<file path="src/rtl/wb_dma_sequencer.sv">
// Descriptor-driven Wishbone DMA sequencer.
// Walks a fixed descriptor table, one bus transaction at a time.
module wb_dma_sequencer #(
  parameter int DW = 16,
  parameter int AW = 16,
  parameter int CW = 13,
  parameter int NDESC = 4,
  parameter logic [NDESC*AW-1:0] DESC_SRC = '0,
  parameter logic [NDESC*AW-1:0] DESC_DST = '0,
  parameter logic [NDESC*CW-1:0] DESC_LEN = '0,
  parameter logic [NDESC*2-1:0] DESC_MODE = '0,
  parameter logic [NDESC*DW-1:0] DESC_FILL = '0,
  parameter int TIMEOUT = 255
) (
  input  logic wb_clk_i,
  input  logic wb_rst_ni,
  output logic wb_cyc_o,
  output logic wb_stb_o,
  output logic wb_we_o,
  output logic [AW-1:0] wb_adr_o,
  output logic [DW-1:0] wb_dat_o,
  input  logic [DW-1:0] wb_dat_i,
  input  logic wb_ack_i,
  input  logic wb_err_i,
  input  logic soft_reset,
  input  logic [NDESC-1:0] desc_en,
  output logic dma_busy,
  output logic dma_done,
  output logic [((NDESC > 1) ? $clog2(NDESC) : 1)-1:0] cur_desc,
  output logic [7:0] err_cnt
);

  localparam int IW = (NDESC > 1) ? $clog2(NDESC) : 1;
  localparam int QW = $clog2(NDESC + 1);
  localparam int TW = $clog2(TIMEOUT + 1);

  localparam logic [1:0] M_FILL = 2'd1;
  localparam logic [1:0] M_TERM = 2'd2;
  localparam logic [1:0] M_FIXSRC = 2'd3;

  typedef enum logic [2:0] {
    S_IDLE, S_RD, S_WR, S_NEXT, S_DONE
  } state_e;

  state_e state_q, state_d;
  logic act_q, act_d;
  logic [TW-1:0] tmo_q, tmo_d;
  logic [CW-1:0] prog_q, prog_d;
  logic [QW-1:0] desc_q, desc_d;
  logic [NDESC-1:0] mask_q, mask_d;
  logic [DW-1:0] buf_q, buf_d;
  logic [7:0] err_q, err_d;

  logic in_tab;
  logic [IW-1:0] idx;
  logic [AW-1:0] src, dst;
  logic [CW-1:0] len;
  logic [1:0] mode;
  logic [DW-1:0] fill, wdata;
  logic tmo_hit, b_ok, b_err, b_end;
  logic last_el, stop_el;
  logic [7:0] err_inc;

  assign in_tab = desc_q < QW'(NDESC);
  assign idx = in_tab ? desc_q[IW-1:0] : '0;
  assign src = DESC_SRC[idx*AW +: AW];
  assign dst = DESC_DST[idx*AW +: AW];
  assign len = DESC_LEN[idx*CW +: CW];
  assign mode = DESC_MODE[idx*2 +: 2];
  assign fill = DESC_FILL[idx*DW +: DW];
  assign wdata = (mode == M_FILL) ? fill : buf_q;

  // err wins over ack; timeout only counts if nothing terminated
  assign tmo_hit = tmo_q == TW'(TIMEOUT - 1);
  assign b_err = act_q & (wb_err_i | (~wb_ack_i & tmo_hit));
  assign b_ok = act_q & wb_ack_i & ~wb_err_i;
  assign b_end = b_ok | b_err;

  assign last_el = prog_q == len;
  assign stop_el = last_el | ((mode == M_TERM) & wdata[DW-1]);
  assign err_inc = (err_q == 8'hFF) ? err_q : err_q + 8'd1;

  always_ff @(posedge wb_clk_i or negedge wb_rst_ni) begin
    if (!wb_rst_ni) begin
      state_q <= S_IDLE;
      act_q <= 1'b0;
      tmo_q <= '0;
      prog_q <= '0;
      desc_q <= '0;
      mask_q <= '0;
      buf_q <= '0;
      err_q <= '0;
    end else begin
      state_q <= state_d;
      act_q <= act_d;
      tmo_q <= tmo_d;
      prog_q <= prog_d;
      desc_q <= desc_d;
      mask_q <= mask_d;
      buf_q <= buf_d;
      err_q <= err_d;
    end
  end

  always_comb begin
    state_d = state_q;
    act_d = act_q;
    tmo_d = act_q ? tmo_q + 1'b1 : '0;
    prog_d = prog_q;
    desc_d = desc_q;
    mask_d = mask_q;
    buf_d = buf_q;
    err_d = b_err ? err_inc : err_q;
    unique case (state_q)
      S_IDLE: begin
        mask_d = desc_en;
        desc_d = '0;
        prog_d = '0;
        state_d = S_NEXT;
      end
      S_NEXT: begin
        if (!in_tab) state_d = S_DONE;
        else if (!mask_q[idx]) desc_d = desc_q + 1'b1;
        else state_d = (mode == M_FILL) ? S_WR : S_RD;
      end
      S_RD: begin
        if (!act_q) begin
          act_d = 1'b1;
        end else if (b_ok) begin
          buf_d = wb_dat_i;
          act_d = 1'b0;
          state_d = S_WR;
        end else if (b_err) begin
          act_d = 1'b0;
          if (last_el) begin
            state_d = S_NEXT;
            desc_d = desc_q + 1'b1;
            prog_d = '0;
          end else begin
            prog_d = prog_q + 1'b1;
          end
        end
      end
      S_WR: begin
        if (!act_q) begin
          act_d = 1'b1;
        end else if (b_end) begin
          act_d = 1'b0;
          if (stop_el) begin
            state_d = S_NEXT;
            desc_d = desc_q + 1'b1;
            prog_d = '0;
          end else begin
            prog_d = prog_q + 1'b1;
            state_d = (mode == M_FILL) ? S_WR : S_RD;
          end
        end
      end
      S_DONE: state_d = S_DONE;
      default: state_d = S_IDLE;
    endcase
    if (soft_reset) begin
      state_d = S_IDLE;
      act_d = 1'b0;
      tmo_d = '0;
      prog_d = '0;
      desc_d = '0;
      err_d = '0;
    end
  end

  always_comb begin
    wb_cyc_o = act_q;
    wb_stb_o = act_q;
    wb_we_o = act_q & (state_q == S_WR);
    wb_adr_o = '0;
    wb_dat_o = '0;
    if (act_q) begin
      if (state_q == S_WR) begin
        wb_adr_o = dst + AW'(prog_q);
        wb_dat_o = wdata;
      end else begin
        wb_adr_o = (mode == M_FIXSRC) ? src : src + AW'(prog_q);
      end
    end
    dma_busy = (state_q == S_RD) | (state_q == S_WR) |
               (state_q == S_NEXT);
    dma_done = state_q == S_DONE;
    cur_desc = in_tab ? idx : IW'(NDESC - 1);
    err_cnt = err_q;
  end

endmodule

</file>
<file path="config.mk">
export PLATFORM = asap7
export DESIGN_NAME = wb_dma_sequencer
export DESIGN_NICKNAME = d
export VERILOG_FILES = /design/src/rtl/wb_dma_sequencer.sv
export SDC_FILE = /design/constraint.sdc
export NUM_CORES = 1
export LEC_CHECK = 0
export ABC_AREA = 1
export BUFFER_PORTS_ARGS = -buffer_cell BUFx3_ASAP7_75t_R
export CAP_MARGIN = 20
export CORE_ASPECT_RATIO = 1.75
export CORE_MARGIN = 1.2
export CORE_UTILIZATION = 33
export CORNER = WC
export DETAILED_ROUTE_END_ITERATION = 16
export PLACE_DENSITY = 0.49
export SLEW_MARGIN = 20
export SYNTH_ARGS = -nofsm -noshare
export SYNTH_HDL_FRONTEND = slang
export SYNTH_SLANG_ARGS = --single-unit
</file>
<file path="constraint.sdc">
# times in ps, capacitances in fF
create_clock -name wb_clk_i -period 650 [get_ports wb_clk_i]
set_clock_uncertainty 15 [all_clocks]
set_input_delay 97.5 -clock wb_clk_i [delete_from_list [all_inputs] [get_ports wb_clk_i]]
set_output_delay 97.5 -clock wb_clk_i [all_outputs]
set_load 5 [all_outputs]
</file>
==> reports/metrics.yaml, run 1 <==
status: "finished, final reports clean"
cts_resized: 0
finish.net_count: 570
post_route_drc_violation_count: 0
detailroute.wirelength.m4_um: 55
slew_viol_final: 0
cp-start-kind: "flip-flop"
chipHeight_um: 19.3
cts_htree_levels: 2
timing.rr.start: "state_q[0]"
reg2reg_to: "prog_q[0]"
setup_viol_count_final: 0
place.gp.congestion: 0.536
cp.required_ps: 538
vias: 3792
synth.ff_latch_count: 56
fin_crit_sh: 0.919
initial_core_util: 0.335
worstPathMaxFanout: 17
syn_avg_cell_area_sq_um: 0.126
grt_pass1_vias: 3771
crit_type: "flip-flop to output pin"
power-per-cell-area_nw_per_um2: 4740
n_antenna_cell: 0
placement.setup.worst_slack_ps: 112
layout_setup_ws_ps: 52.5
routedLengthm2_um: 402
finalWorstPathRequiredPeriod_ps: 598
clock_tree.root_cell: "BUFx4_ASAP7_75t_R"
m3WireLength_um: 619
detailed_place.area_sq_um: 64.4
worstSetupEndpointType: "output pin"
detail-route-antenna-nets: 0
timing_hold_violations_final: 0
cts_setup_buffers: 0
grt_max_degree: 46
place_hpwl_um: 883
tritoncts: "built"
worst_ep_arrival_time_ps: 485
syn_area_sq_um: 53.9
numCtsBuffers: 5
synth-warning-count: 1
num_io_pins: 72
gr-usage-all-layers: 0.0592
place.port_buffers: 68
core_area_sq_um: 161
seq_area_frac_synth: 0.394
synth_cells: 427
peakVddDrop_v: 0.00143
clock-sinks: 56
fillerInstances: 887
fp.dieW_um: 12.1
layout-area-overhead-vs-synth_pct: 21.3
max_freq_mhz: 1670
tightestPinTransition_ps: 211
max_cap_viol_count: 0
final_layout_size_suffix_gt1_frac: 0.245
die-area_sq_um: 233
grt-ovfl-total: 0
post_route_cell_area_sq_um: 65.3
synth_cell_types: 27
placed_cells_incl_taps: 662
design_power_total_uw: 309
post_drt_wl_per_cell_um: 1.66
detail_route.wirelength_um: 1110
worst_skew_pair_latency_ps: 87
count_of_hold_fix_buffers_inserted_at_cts: 0
grt_pass1_wl_um: 1800
average_vias_per_placed_instance: 5.66
drt_first_iter_violations: 123
totalNegativeSetupSlack_ps: 0
drt_pre_antenna_iters: 2
mostFrequentLayoutCell: "BUFx3_ASAP7_75t_R"
rows: 62
rrSetupSlack_ps: 114
final_cell_count_no_fill: 670
total_leakage_power_uw: 0.721
timing.reg2reg.worst_path_depth: 9
relSlewSlack: 0.342
clk_path_buf_depth: 2
min_delay_worst_type: "primary input to async pin"
rsz0062_at_grt: "false"
clkTransAtPathRegs_ps: 47
most-common-layout-cells: "BUFx3_ASAP7_75t_R, INVx1_ASAP7_75t_R, DFFASRHQNx1_ASAP7_75t_R, TIEHIx1_ASAP7_75t_R, NOR2x1_ASAP7_75t_R"
-- power breakdown --
group	internal [uW]	switching (uW)	total [uW]	leakage, uW
registers	87.1	13.3	100	0.113
logic	59.7	106	166	0.594
clock network	17.7	25.3	43.0	0.0145
total	164	144	309	0.721
-- synth_stat cells --
| cell type | count | area, sq um |
|---|---|---|
| AND2x2_ASAP7_75t_R | 30 | 2.62 |
| AND3x1_ASAP7_75t_R | 37 | 3.24 |
| AO21x1_ASAP7_75t_R | 42 | 3.67 |
| AO22x1_ASAP7_75t_R | 1 | 0.131 |
| AOI21x1_ASAP7_75t_R | 12 | 1.40 |
| AOI22x1_ASAP7_75t_R | 1 | 0.146 |
| BUFx12f_ASAP7_75t_R | 2 | 0.525 |
| BUFx2_ASAP7_75t_R | 14 | 1.02 |
| BUFx3_ASAP7_75t_R | 3 | 0.262 |
| BUFx6f_ASAP7_75t_R | 2 | 0.292 |
| DFFASRHQNx1_ASAP7_75t_R | 56 | 21.2 |
| INVx1_ASAP7_75t_R | 64 | 2.80 |
| INVx2_ASAP7_75t_R | 1 | 0.0583 |
| INVx6_ASAP7_75t_R | 1 | 0.117 |
| NAND2x1_ASAP7_75t_R | 45 | 3.94 |
| NAND2x2_ASAP7_75t_R | 9 | 1.31 |
| NAND3x1_ASAP7_75t_R | 9 | 1.44 |
| NOR2x1_ASAP7_75t_R | 51 | 4.46 |
| NOR3x1_ASAP7_75t_R | 3 | 0.481 |
| OA211x2_ASAP7_75t_R | 1 | 0.117 |
| OA21x2_ASAP7_75t_R | 6 | 0.612 |
| OAI21x1_ASAP7_75t_R | 23 | 2.68 |
| OR3x1_ASAP7_75t_R | 9 | 0.787 |
| OR4x1_ASAP7_75t_R | 1 | 0.102 |
| TIEHIx1_ASAP7_75t_R | 1 | 0.0437 |
| TIELOx1_ASAP7_75t_R | 1 | 0.0437 |
| XOR2x2_ASAP7_75t_R | 2 | 0.321 |
-- cell families (layout without fill, tap and decap cells) --
kind of cell,count (synthesis),in the layout,share of synthesized area
buf+inv,87,149,0.0942
simple gates,194,194,0.341
other cells,2,59,0.00162
compound gates,86,86,0.163
xor+xnor,2,2,0.00596
flops,56,56,0.394
-- how the worst max path moves through the flow --
stage	from	end	slack (ps)	cells after the start
after floorplan	state_q[1]	prog_q[12]	158	8
after global placement	wb_cyc_o	wb_dat_o[7]	113	4
after detailed placement	wb_cyc_o	wb_dat_o[14]	112	4
after CTS	wb_cyc_o	wb_dat_o[14]	8	4
after global routing	wb_cyc_o	wb_dat_o[14]	31	4
final	wb_cyc_o	wb_dat_o[8]	52	4
-- final cells by class --
| class | instances | area, sq um | area share |
|---|---|---|---|
| Sequential cell | 56 | 21.2 | 0.325 |
| Inverter | 66 | 2.97 | 0.0455 |
| Tap cell | 124 | 3.62 | 0.0554 |
| Tie cell | 59 | 2.58 | 0.0395 |
| Clock inverter | 1 | 0.0729 | 0.00112 |
| Timing Repair Buffer | 75 | 6.53 | 0.100 |
| Clock buffer | 7 | 0.787 | 0.0121 |
| Multi-Input combinational cell | 282 | 27.5 | 0.421 |
-- flip-flops by register name, summed over array words and instances (netlist names) --
signal	flops
tmo_q	8
err_cnt	8
state_q	3
prog_q	13
mask_q	4
desc_q	3
buf_q	16
wb_cyc_o	1
-- worst max-delay path, cell delays in order, from the launching register on --
cell and delay [ps]:
DFFASRHQNx1_ASAP7_75t_R 118, BUFx2_ASAP7_75t_R 102, NOR2x2_ASAP7_75t_R 84, AND2x2_ASAP7_75t_R 53, BUFx3_ASAP7_75t_R 36
-- metal layers --
layer,GRT usage,vias up,share of wire
M5,0.0166,0,0.028
M3,0.139,144,0.56
M6,0,0,0
M2,0.116,2096,0.36
M1,-,1517,-
M4,0.0120,35,0.050
M7,0,-,0
-- per-stage QoR --
step,utilization,hold WS [ps]
floorplan,-,54.3
global placement,0.400,84.4
detailed placement,0.400,86.9
CTS,0.406,18.8
global route,0.406,16.1
finish,0.406,21.5
No activity file was read; power rests on OpenSTA's default activity.
==> inputs of run 2 (changes only) <==
--- a/config.mk
+++ b/config.mk
@@ -6,14 +6,14 @@
 export NUM_CORES = 1
 export LEC_CHECK = 0
 export ABC_AREA = 1
-export BUFFER_PORTS_ARGS = -buffer_cell BUFx3_ASAP7_75t_R
 export CAP_MARGIN = 20
-export CORE_ASPECT_RATIO = 1.75
+export CORE_ASPECT_RATIO = 1.5
 export CORE_MARGIN = 1.2
 export CORE_UTILIZATION = 33
 export CORNER = WC
 export DETAILED_ROUTE_END_ITERATION = 16
-export PLACE_DENSITY = 0.49
+export DONT_BUFFER_PORTS = 1
+export PLACE_DENSITY = 0.45
 export SLEW_MARGIN = 20
 export SYNTH_ARGS = -nofsm -noshare
 export SYNTH_HDL_FRONTEND = slang
==> run 2 against run 1 <==
Global-route usage is essentially flat. Sequential power is essentially flat. Sequential share of layout area is 3.0 points higher. Critical path depth fell by 1. Power fell by 4.6%. Critical path type unchanged.
==> reports/metrics.yaml, run 2 (same netlist as run 1, synthesis figures left out) <==
status: "finished, final reports clean"
drt_first_iter_violations: 75
worstPathMaxFanout: 17
place.port_buffers: 0
slew_viol_final: 0
layout_setup_ws_ps: 45.6
grt_pass1_wl_um: 1770
worst_path_dominant_cell_family: "simple AND/OR/NAND/NOR gates"
fin_crit_sh: 0.930
final_layout_size_suffix_gt1_frac: 0.154
gr-usage-all-layers: 0.0595
largest_registers: "buf_q (16), prog_q (13)"
rows: 57
top_register: "buf_q"
chipHeight_um: 18.0
power-per-cell-area_nw_per_um2: 4930
worstSetupEndpointType: "output pin"
totalNegativeSetupSlack_ps: 0
clock-sinks: 56
fp.dieW_um: 12.8
cp_num_buf_inv: 1
n_antenna_cell: 0
crit_path_max_incr_delay_ps: 118
final_cell_count_no_fill: 602
cp_cell_sequence: "BUFx2 -> NOR2x1 -> AND2x2"
cp-start-kind: "flip-flop"
die-area_sq_um: 232
setup_viol_count_final: 0
place.gp.congestion: 0.521
vias: 3592
total_leakage_power_uw: 0.570
post_route_drc_violation_count: 0
layout-area-overhead-vs-synth_pct: 11.1
cts_htree_levels: 2
largest_register_ff_count: 16
slowest_stage: "DFFASRHQNx1_ASAP7_75t_R"
final_util: 0.375
placed_cells_incl_taps: 589
peakVddDrop_v: 0.00159
crit_type: "flip-flop to output pin"
drt_pre_antenna_iters: 2
clk_path_buf_depth: 2
clkTransAtPathRegs_ps: 47
min_delay_worst_type: "primary input to flip-flop"
cp.required_ps: 538
placement.setup.worst_slack_ps: 111
tritoncts: "built"
place_hpwl_um: 841
post_drt_wl_per_cell_um: 1.85
detail-route-antenna-nets: 0
max_cap_viol_count: 0
most-common-layout-cells: "INVx1_ASAP7_75t_R, DFFASRHQNx1_ASAP7_75t_R, TIEHIx1_ASAP7_75t_R, NOR2x1_ASAP7_75t_R, NAND2x1_ASAP7_75t_R"
grt_pass1_vias: 3447
tightestPinTransition_ps: 173
relSlewSlack: 0.461
rsz0062_at_grt: "false"
finalWorstPathRequiredPeriod_ps: 604
timing_hold_violations_final: 0
worst_skew_pair_latency_ps: 89
worst_ep_arrival_time_ps: 492
clock_tree.root_cell: "BUFx4_ASAP7_75t_R"
grt-ovfl-total: 0
max_freq_mhz: 1650
finish.net_count: 512
grt_max_degree: 57
core_area_sq_um: 160
mostFrequentLayoutCell: "INVx1_ASAP7_75t_R"
numCtsBuffers: 5
num_io_pins: 72
initial_core_util: 0.338
detail_route.wirelength_um: 1120
design_power_total_uw: 295
average_vias_per_placed_instance: 5.97
[run 2: cell count changes in the layout (fill, tap and decap cells not counted), sizes merged]
cell	previous run	this run
INV	67	68
BUF	82	23
[run 2: cell type report]
type	count	area, sq um
Timing Repair Buffer	17	1.40
Clock buffer	6	0.714
Tie cell	59	2.58
Fill cell	866	99.7
Tap cell	114	3.32
Sequential cell	56	21.2
Multi-Input combinational cell	282	27.5
Clock inverter	2	0.160
Inverter	66	2.97
[run 2: power by group]
part           total (uW)  switching [uW]  internal, uW
Combinational         151             101          49.3
Sequential            100            13.2          87.0
Clock                43.8            26.6          17.2
[run 2: metrics by stage]
step                      area [sq um]  hold slack, ps
after floorplan                   56.4            54.3
after global routing              59.9           0.960
after CTS                         59.8            1.20
after global placement            58.5            56.8
after detailed placement          58.5            57.6
final                             59.9            5.90
[run 2: path summary, 6_finish.rpt]
path,from,end,slack [ps],cells past startpoint
hold reg to reg,tmo_q[7],tmo_q[7],85,1
setup / recovery,wb_cyc_o,wb_dat_o[11],46,3
setup reg to reg,state_q[0],prog_q[11],113,10
min in group asynchronous,wb_rst_ni,tmo_q[4],23,2
max in group asynchronous,wb_rst_ni,desc_q[2],550,2
hold / removal,soft_reset,err_cnt[7],6,2
[run 2: metal layers]
| layer | GRT usage | vias to the layer above | routed length, um |
|---|---|---|---|
| M4 | 0.0175 | 43 | 72 |
| M1 | - | 1401 | - |
| M2 | 0.124 | 2017 | 417 |
| M6 | 0 | 0 | 0 |
| M7 | 0 | - | 0 |
| M5 | 0.0173 | 0 | 41 |
| M3 | 0.129 | 131 | 585 |
[run 2: worst register-to-register path, stage by stage (launching register included)]
cell,delay (ps)
DFFASRHQNx1_ASAP7_75t_R,123
INVx1_ASAP7_75t_R,30
AND3x1_ASAP7_75t_R,45
BUFx2_ASAP7_75t_R,69
NAND2x2_ASAP7_75t_R,25
NOR2x1_ASAP7_75t_R,22
AOI21x1_ASAP7_75t_R,25
NAND2x2_ASAP7_75t_R,52
BUFx5_ASAP7_75t_R,70
NAND2x1_ASAP7_75t_R,25
OAI21x1_ASAP7_75t_R,14
[run 2: timing repair]
action | in CTS | in global routing
hold endpoints to repair | 60 | 1
setup buffers | 0 | 0
endpoints found under the setup margin | 0 | 0
hold buffers | 4 | 1
==> inputs of run 3 (changes only) <==
--- a/config.mk
+++ b/config.mk
@@ -8,7 +8,6 @@
 export ABC_AREA = 1
 export CAP_MARGIN = 20
 export CORE_ASPECT_RATIO = 1.5
-export CORE_MARGIN = 1.2
 export CORE_UTILIZATION = 33
 export CORNER = WC
 export DETAILED_ROUTE_END_ITERATION = 16
==> run 3 against run 2 <==
Final cell count shrank 0.17%. First-iteration DRC count shrank 33%. Die area decreased by 5.3%. Via count decreased by 1.6%. Clock-buffer cell count is 1 higher. Sequential share of layout area grew 0.061 points. Combinational power is essentially flat.
==> reports/metrics.yaml, run 3 (same netlist as run 1, synthesis figures left out) <==
clock-sinks: 56
cp.required_ps: 538
top_register: "buf_q"
fp.dieW_um: 12.4
post_drt_wl_per_cell_um: 1.79
drt_first_iter_violations: 50
min_from: "soft_reset"
depth_of_the_worst_hold_timing_path: 2
slew_viol_final: 0
cp_num_buf_inv: 1
slowest_stage: "DFFASRHQNx1_ASAP7_75t_R"
final_layout_size_suffix_gt1_frac: 0.152
totalNegativeSetupSlack_ps: 0
timing.rr.start: "state_q[0]"
n_antenna_cell: 0
grt-ovfl-total: 0
largest_register_ff_count: 16
cts_setup_buffers: 0
crit_path_max_incr_delay_ps: 138
worst_setup_path_startpoint: "state_q[2]"
worst_path_dominant_cell_family: "simple AND/OR/NAND/NOR gates"
cp_cell_sequence: "INVx1 -> OR3x1 -> NOR2x1 -> AND2x2"
clk_path_buf_depth: 2
grt_pass1_wl_um: 1680
grt_max_degree: 57
worst_ep_arrival_time_ps: 503
reg2reg_to: "prog_q[10]"
tightestPinTransition_ps: 176
hold_slack_ps: 6.79
cp-start-kind: "flip-flop"
detail-route-antenna-nets: 0
critical_path_depth: 4
multiInputGateArea_sq_um: 27.5
vias: 3536
clock_tree.root_cell: "BUFx4_ASAP7_75t_R"
grt_pass1_vias: 3415
place.port_buffers: 0
clkTransAtPathRegs_ps: 46
drt_pre_antenna_iters: 3
layout-area-overhead-vs-synth_pct: 10.9
place.gp.congestion: 0.513
seq_area_sq_um: 21.2
rows: 57
max_cap_viol_count: 0
post_route_cell_area_sq_um: 59.7
fin_crit_sh: 0.948
detailed_place.area_sq_um: 58.4
chipHeight_um: 17.6
post_route_drc_violation_count: 0
detail_route.wirelength_um: 1080
max_freq_mhz: 1620
hold_ep: "state_q[1]"
min_delay_worst_type: "primary input to flip-flop"
finish.net_count: 511
fillerInstances: 843
total_leakage_power_uw: 0.568
rsz0062_at_grt: "false"
peakVddDrop_v: 0.00182
worst_skew_pair_latency_ps: 88
worstSetupEndpointType: "output pin"
worstPathMaxFanout: 17
die-area_sq_um: 219
average_vias_per_placed_instance: 5.88
largest_registers: "buf_q (16), prog_q (13)"
numCtsBuffers: 5
core_area_sq_um: 160
num_io_pins: 72
rrSetupSlack_ps: 103
m3WireLength_um: 567
relSlewSlack: 0.449
mostFrequentLayoutCell: "INVx1_ASAP7_75t_R"
cts_htree_levels: 2
place_hpwl_um: 820
gr-usage-all-layers: 0.0605
timing.reg2reg.worst_path_depth: 10
detailroute.wirelength.m4_um: 72
most-common-layout-cells: "INVx1_ASAP7_75t_R, DFFASRHQNx1_ASAP7_75t_R, TIEHIx1_ASAP7_75t_R, NOR2x1_ASAP7_75t_R, NAND2x1_ASAP7_75t_R"
initial_core_util: 0.338
power-per-cell-area_nw_per_um2: 4920
setup_viol_count_final: 0
status: "finished, final reports clean"
timing_hold_violations_final: 0
finalWorstPathRequiredPeriod_ps: 616
tritoncts: "built"
routedLengthm2_um: 394
crit_type: "flip-flop to output pin"
-- run 3: changes by cell type in the layout (fill, tap and decap cells not counted) --
cell / before / now
BUFx10_ASAP7_75t_R: 1 / 0
BUFx8_ASAP7_75t_R: 1 / 2
INVx3_ASAP7_75t_R: 1 / 0
-- run 3: worst max path at each step --
stage | end | slack (ps)
floorplan | prog_q[12] | 158
finish | wb_dat_o[8] | 34
global route | wb_dat_o[8] | 2
CTS | wb_dat_o[8] | 24
detailed placement | prog_q[10] | 109
global placement | prog_q[10] | 117
-- run 3: layout make-up --
cell class / count / share of cell area
tie cells: 59 / 0.0432
repair buffers: 16 / 0.0222
well taps: 114 / 0.0556
inverters: 66 / 0.0498
flip-flops and latches: 56 / 0.355
clock buffers: 7 / 0.0127
clock inverters: 1 / 0.00146
multi-input cells: 282 / 0.460
-- run 3: metrics by stage --
stage	utilization	std cells	power [uW]	setup slack, ps
global route	0.374	601	308	1.53
floorplan	-	484	246	158
CTS	0.374	601	297	24.2
detailed placement	0.366	588	253	109
global placement	0.366	588	252	117
finish	0.374	601	294	34.1
-- run 3: report_power, final --
group	internal, uW	total, uW	switching (uW)
clock	16.8	42.4	25.6
combinational	49.3	151	102
sequential	87.0	100	13.1
-- run 3: repair_timing --
action	in CTS	in global routing
setup endpoints to repair	0	0
hold buffers	5	0
endpoints found under the hold margin	59	0
-- run 3: routing by layer --
metal,GRT usage,share of wire,vias up
M6,0,0,0
M1,-,-,1399
M4,0.0181,0.067,46
M5,0.0190,0.040,0
M2,0.121,0.37,1966
M3,0.134,0.53,125
M7,0,0,-
-- run 3: worst reg2reg max path, delay by kind of cell (launching register included) --
family	cells	stage delay, ps
AO/OA/AOI/OAI	2	39
AND/OR/NAND/NOR	5	172
flip-flops	1	123
buffers and inverters	3	168
